<file path="config.mk">
export PLATFORM = asap7
export DESIGN_NAME = disp_scan
export DESIGN_NICKNAME = d
export VERILOG_FILES = /design/src/rtl/disp_pkg.sv /design/src/rtl/bcd_to_seg7.sv /design/src/rtl/disp_scan.sv
export SDC_FILE = /design/constraint.sdc
export NUM_CORES = 1
export LEC_CHECK = 0
export ABC_AREA = 1
export ABC_CLOCK_PERIOD_IN_PS = 322
export BUFFER_PORTS_ARGS = -buffer_cell BUFx2_ASAP7_75t_R
export CAP_MARGIN = 20
export CORE_MARGIN = 1
export CORE_UTILIZATION = 47
export CORNER = TC
export DETAILED_ROUTE_END_ITERATION = 6
export PLACE_DENSITY = 0.7
export SLEW_MARGIN = 30
export SYNTH_ARGS = -nofsm -noshare
export SYNTH_HDL_FRONTEND = slang
export SYNTH_SLANG_ARGS = --single-unit
</file>
<file path="constraint.sdc">
# times in ps, capacitances in fF
create_clock -name sclk -period 322 [get_ports sclk]
set_input_delay 64.4 -clock sclk [delete_from_list [all_inputs] [get_ports sclk]]
set_output_delay 64.4 -clock sclk [all_outputs]
set_load 1 [all_outputs]
</file>
<file path="src/rtl/disp_pkg.sv">
// Shared constants for the multiplexed 7-segment scanner: active-low glyphs
// (bit 0 = segment a .. bit 6 = segment g) and the per-slot state encoding.
package disp_pkg;

    typedef enum logic {
        ST_BLANK = 1'b0,
        ST_DRIVE = 1'b1
    } state_t;

    localparam logic [6:0] SEG_0     = 7'h40;
    localparam logic [6:0] SEG_1     = 7'h79;
    localparam logic [6:0] SEG_2     = 7'h24;
    localparam logic [6:0] SEG_3     = 7'h30;
    localparam logic [6:0] SEG_4     = 7'h19;
    localparam logic [6:0] SEG_5     = 7'h12;
    localparam logic [6:0] SEG_6     = 7'h02;
    localparam logic [6:0] SEG_7     = 7'h78;
    localparam logic [6:0] SEG_8     = 7'h00;
    localparam logic [6:0] SEG_9     = 7'h10;
    localparam logic [6:0] SEG_DASH  = 7'h3F;
    localparam logic [6:0] SEG_BLANK = 7'h7F;

    localparam logic [7:0] AN_OFF    = 8'hFF;

endpackage

</file>
<file path="src/rtl/bcd_to_seg7.sv">
// Combinational BCD to active-low 7-segment decoder; non-BCD codes show a dash.
module bcd_to_seg7
    import disp_pkg::*;
(
    input  logic [3:0] bcd,
    output logic [6:0] seg
);

    always_comb begin
        seg = SEG_DASH;
        case (bcd)
            4'd0:    seg = SEG_0;
            4'd1:    seg = SEG_1;
            4'd2:    seg = SEG_2;
            4'd3:    seg = SEG_3;
            4'd4:    seg = SEG_4;
            4'd5:    seg = SEG_5;
            4'd6:    seg = SEG_6;
            4'd7:    seg = SEG_7;
            4'd8:    seg = SEG_8;
            4'd9:    seg = SEG_9;
            default: seg = SEG_DASH;
        endcase
    end

endmodule

</file>
<file path="src/rtl/disp_scan.sv">
// Eight-digit multiplexed display scanner with per-slot blanking, frame-wide
// input snapshot, leading-zero suppression and an optional decimal point.
module disp_scan
    import disp_pkg::*;
#(
    parameter int DIV    = 50000,
    parameter int DEAD   = 500,
    parameter int DP_POS = 8
) (
    input  logic       sclk,
    input  logic       rst,
    input  logic [3:0] bt0,
    input  logic [3:0] bt1,
    input  logic [3:0] bt2,
    input  logic [3:0] bt3,
    input  logic [3:0] bt4,
    input  logic [3:0] bt5,
    input  logic [3:0] bt6,
    input  logic [3:0] bt7,
    output logic [7:0] an,
    output logic [6:0] seg,
    output logic       dp,
    output logic       frame
);

    localparam int CW = (DIV < 2) ? 1 : $clog2(DIV);
    // Digits at or below the decimal point are never zero-suppressed; 0 when no DP.
    localparam int DP_PROT = (DP_POS > 7) ? 0 : DP_POS;

    generate
        if (DIV < 2 || DIV > (1 << 20) || DEAD < 1 || DEAD >= DIV) begin : g_bad_params
            $error("disp_scan: illegal DIV/DEAD parameter combination");
        end
    endgenerate

    state_t        state_q, state_d;
    logic [CW-1:0] cnt_q, cnt_d;
    logic [2:0]    idx_q, idx_d;
    logic [31:0]   snap_q, snap_d;
    logic [31:0]   bt_all;
    logic          snap_take;

    logic [7:0]    an_q, an_d;
    logic [6:0]    seg_q, seg_d;
    logic          dp_q, dp_d;
    logic          frame_q, frame_d;

    logic [3:0]    cur_digit;
    logic [6:0]    glyph;
    logic [7:0]    lz_blank;
    logic          zero_run;

    assign bt_all    = {bt7, bt6, bt5, bt4, bt3, bt2, bt1, bt0};
    assign snap_take = (cnt_q == '0) && (idx_q == 3'd0);
    assign cur_digit = snap_q[{idx_q, 2'b00} +: 4];

    bcd_to_seg7 u_dec (
        .bcd (cur_digit),
        .seg (glyph)
    );

    always_ff @(posedge sclk or posedge rst) begin
        if (rst) begin
            state_q <= ST_BLANK;
            cnt_q   <= '0;
            idx_q   <= 3'd0;
            snap_q  <= '0;
        end else begin
            state_q <= state_d;
            cnt_q   <= cnt_d;
            idx_q   <= idx_d;
            snap_q  <= snap_d;
        end
    end

    // State tracks the next counter value so BLANK/DRIVE stays aligned with cnt_q.
    always_comb begin
        cnt_d   = (cnt_q == CW'(DIV - 1)) ? '0 : cnt_q + CW'(1);
        idx_d   = (cnt_q == CW'(DIV - 1)) ? idx_q + 3'd1 : idx_q;
        state_d = (cnt_d < CW'(DEAD)) ? ST_BLANK : ST_DRIVE;
        snap_d  = snap_take ? bt_all : snap_q;
    end

    // A digit is suppressed when it and every more significant digit are zero.
    always_comb begin
        zero_run = 1'b1;
        lz_blank = '0;
        for (int i = 7; i >= 1; i--) begin
            zero_run    = zero_run & (snap_q[i*4 +: 4] == 4'd0);
            lz_blank[i] = zero_run & (i > DP_PROT);
        end
    end

    always_comb begin
        an_d    = AN_OFF;
        seg_d   = SEG_BLANK;
        dp_d    = 1'b1;
        frame_d = snap_take;
        if (state_q == ST_DRIVE) begin
            an_d  = ~(8'd1 << idx_q);
            seg_d = lz_blank[idx_q] ? SEG_BLANK : glyph;
            dp_d  = ~(int'(idx_q) == DP_POS);
        end
    end

    always_ff @(posedge sclk or posedge rst) begin
        if (rst) begin
            an_q    <= AN_OFF;
            seg_q   <= SEG_BLANK;
            dp_q    <= 1'b1;
            frame_q <= 1'b0;
        end else begin
            an_q    <= an_d;
            seg_q   <= seg_d;
            dp_q    <= dp_d;
            frame_q <= frame_d;
        end
    end

    assign an    = an_q;
    assign seg   = seg_q;
    assign dp    = dp_q;
    assign frame = frame_q;

endmodule

</file>
==> out/qor.txt <==
Die height: 13.29 um
DP Wirelength: 798.1 um
Worst Hold Class: in -> reg
First-pass GRT wire length: 1.719 mm
Chip Width: 13.29 um
DP Cell Count: 620
Worst setup EP type: register
Post-synth top cells: NOR2x1, DFFASRHQNx1, INVx1, NAND2x1, OAI21x1
Crit path time final: 299.4 ps
Synth Area per Inst: 0.1397 um2
Final slew viol count: 0
Later-pin clock latency in the skew report: 63 ps
Num CTS Buffers: 9
Clk slew on worst S/H paths: 22 ps
Worst-margin pin slew: 137.5 ps
CTS tree: built
Most frequent cell after synthesis: NOR2x1
Fin. Hold Viols: 0
RSZ-0062 raised after global routing: no
Cell variety after synth: 34
DRC: 0
Crit-path max FO: 11
Routed WL: 1.036 mm
Cts hold-fix bufs: 0
Cts repair resizes: 0
Htree depth: 3
Critical path class: reg -> reg
First-pass DRT Iterations: 3
Area of the mapped netlist: 59.92 um2
Die ar.: 176.7 um2
Max-cap violation count: 0
CTS root buf: BUFx4
Final number of setup-violating endpoints: 0
Final WS setup: 22.63 ps
R2R setup slack: 23 ps
Post-synthesis register bit count: 68
Post-CTS setup buffer count: 0
Pwr/cell area: 6305 nW/um2
CTS sink cnt: 68
Core ar.: 124.3 um2
Gr ovfl total: 0
Placer Congestion: 0.5996
Crit path buf inv count: 3
Slew HR: 57.04%
Post-Synthesis Cells: 429
DP Worst Slack: 25.82 ps
Vias in the first global route: 3568
Share of cells above drive strength 1: 24.91%
Area delta synth->final: 15.84%
Via count: 3900
Critical Path AT: 344 ps
Share of the synthesized area in the top cell type: 43.02%
DR WL/cell: 1.629 um
Period utilisation layout: 92.97%
Req. time, crit path: 366 ps
Area leader, netlist: DFFASRHQNx1
P_leak: 50.30 nW
Final #Nets: 583
Slowest cell on the critical path: DFFASRHQNx1
Worst vdd ir: 4.687 mV
CP startpoint kind: register
Std cell rows: 41
Cell mode on critical path: OAI21x1
Gr usage total: 7.614%
Clock Path Buffers: 2
Worst path cell trace: BUFx6f -> INVx5 -> NOR2x1 -> INVx1 -> OAI21x1 -> OAI21x1 -> NAND2x1 -> AOI21x1 -> NAND2x1 -> OAI21x1
Synth warnings: 1
Initial Utilization: 48.19%
Max incr delay on CP: 67 ps
PortBufs: 49
Largest net degree at the start of global routing: 44
Setup TNS: 0 ps
Crit path max-delay family: buffers and inverters
Final Skew: 4.292 ps
Initial DRC count: 99
Asr flop ratio synth: 100.0%
Finished Layout Cells: 636
Post-synth top flop: DFFASRHQNx1
ANT nets after route: 0
Fmax: 3340 MHz
Area contributors post-synth: DFFASRHQNx1, NOR2x1, NAND2x1
DR vias/cell: 6.132
Status: finished clean
ANT cells: 0
Register area share after synthesis: 43.02%
I/O Pins: 51
==> cell type report <==
class	count	area, um2
clock buffers	14	1.823
inverters	70	3.266
repair buffers	58	4.534
clock inverters	2	0.1604
flip-flops and latches	68	25.78
tie cells	69	3.018
fillers	706	54.92
multi-input cells	273	28.45
well taps	82	2.391
==> metal layers <==
layer	track usage (%)	up-vias	wire [um]
M1	-	1517	-
M2	18.42	2134	420
M3	13.94	214	484
M4	2.573	35	98
M5	2.899	0	33
M6	0	0	0
M7	0	-	0
==> logic make-up (layout without fill, tap and decap cells) <==
kind of cell | count (synthesis) | after routing | share of synthesized area, %
simple gates | 169 | 169 | 27.49
compound gates | 99 | 99 | 18.64
buf+inv | 87 | 144 | 9.440
flops | 68 | 68 | 43.02
xor+xnor | 5 | 5 | 1.338
other cells | 1 | 69 | 0.07299
==> state kept, by name (all words and copies together), names as in the netlist <==
register  cells
state_q       1
cnt_q        16
snap_q       32
frame         1
seg           7
idx_q         3
an            8
==> layout by cell type, fill, tap and decap left out, drive strengths merged <==
master / instances
NAND2: 52
AND3: 8
BUF: 72
OR2: 1
OR5: 1
OR4: 1
AND4: 2
AOI21: 21
NOR2: 81
AO21: 36
OA21: 2
AND5: 1
AOI22: 10
OR3: 7
TIEHI: 69
NAND3: 2
OAI22: 4
XNOR2: 1
NOR3: 2
XOR2: 4
AND2: 11
DFFASRHQN: 68
OAI21: 26
INV: 72
==> stage by stage <==
step / cell area (um2) / hold WS, ps / total power, mW / util [%]
finish: 69.42 / 19.00 / 0.4377 / 55.83
global route: 69.42 / 13.15 / 0.4531 / 55.83
CTS: 69.42 / 16.10 / 0.4413 / 55.83
detailed placement: 67.43 / 56.73 / 0.2484 / 54.23
global placement: 67.43 / 56.57 / 0.2482 / 54.23
floorplan: 62.91 / 54.96 / 0.2368 / -
==> worst reg2reg max path: cells and delay by family (launching register included) <==
family,cells,stage delay (ps)
DFF,1,67
buffers and inverters,3,88
and+or+nand+nor,3,62
AOI/OAI and AO/OA,4,64
==> report_power, final <==
part / switching, mW / internal [mW] / leakage, nW
registers: 0.00788 / 0.190 / 12.1
clock network: 0.0875 / 0.107 / 2.52
logic: 0.0262 / 0.0193 / 35.7
==> worst paths after layout <==
| check | from | to | cells past startpoint |
|---|---|---|---|
| setup / recovery | idx_q[0] | seg[3] | 10 |
| hold reg to reg | cnt_q[0] | cnt_q[0] | 0 |
| setup reg to reg | idx_q[0] | seg[3] | 10 |
| hold / removal | bt1[0] | snap_q[4] | 2 |
| min in group asynchronous | rst | snap_q[18] | 2 |
| max in group asynchronous | rst | cnt_q[13] | 3 |
Power figures use the tool's default switching activity.
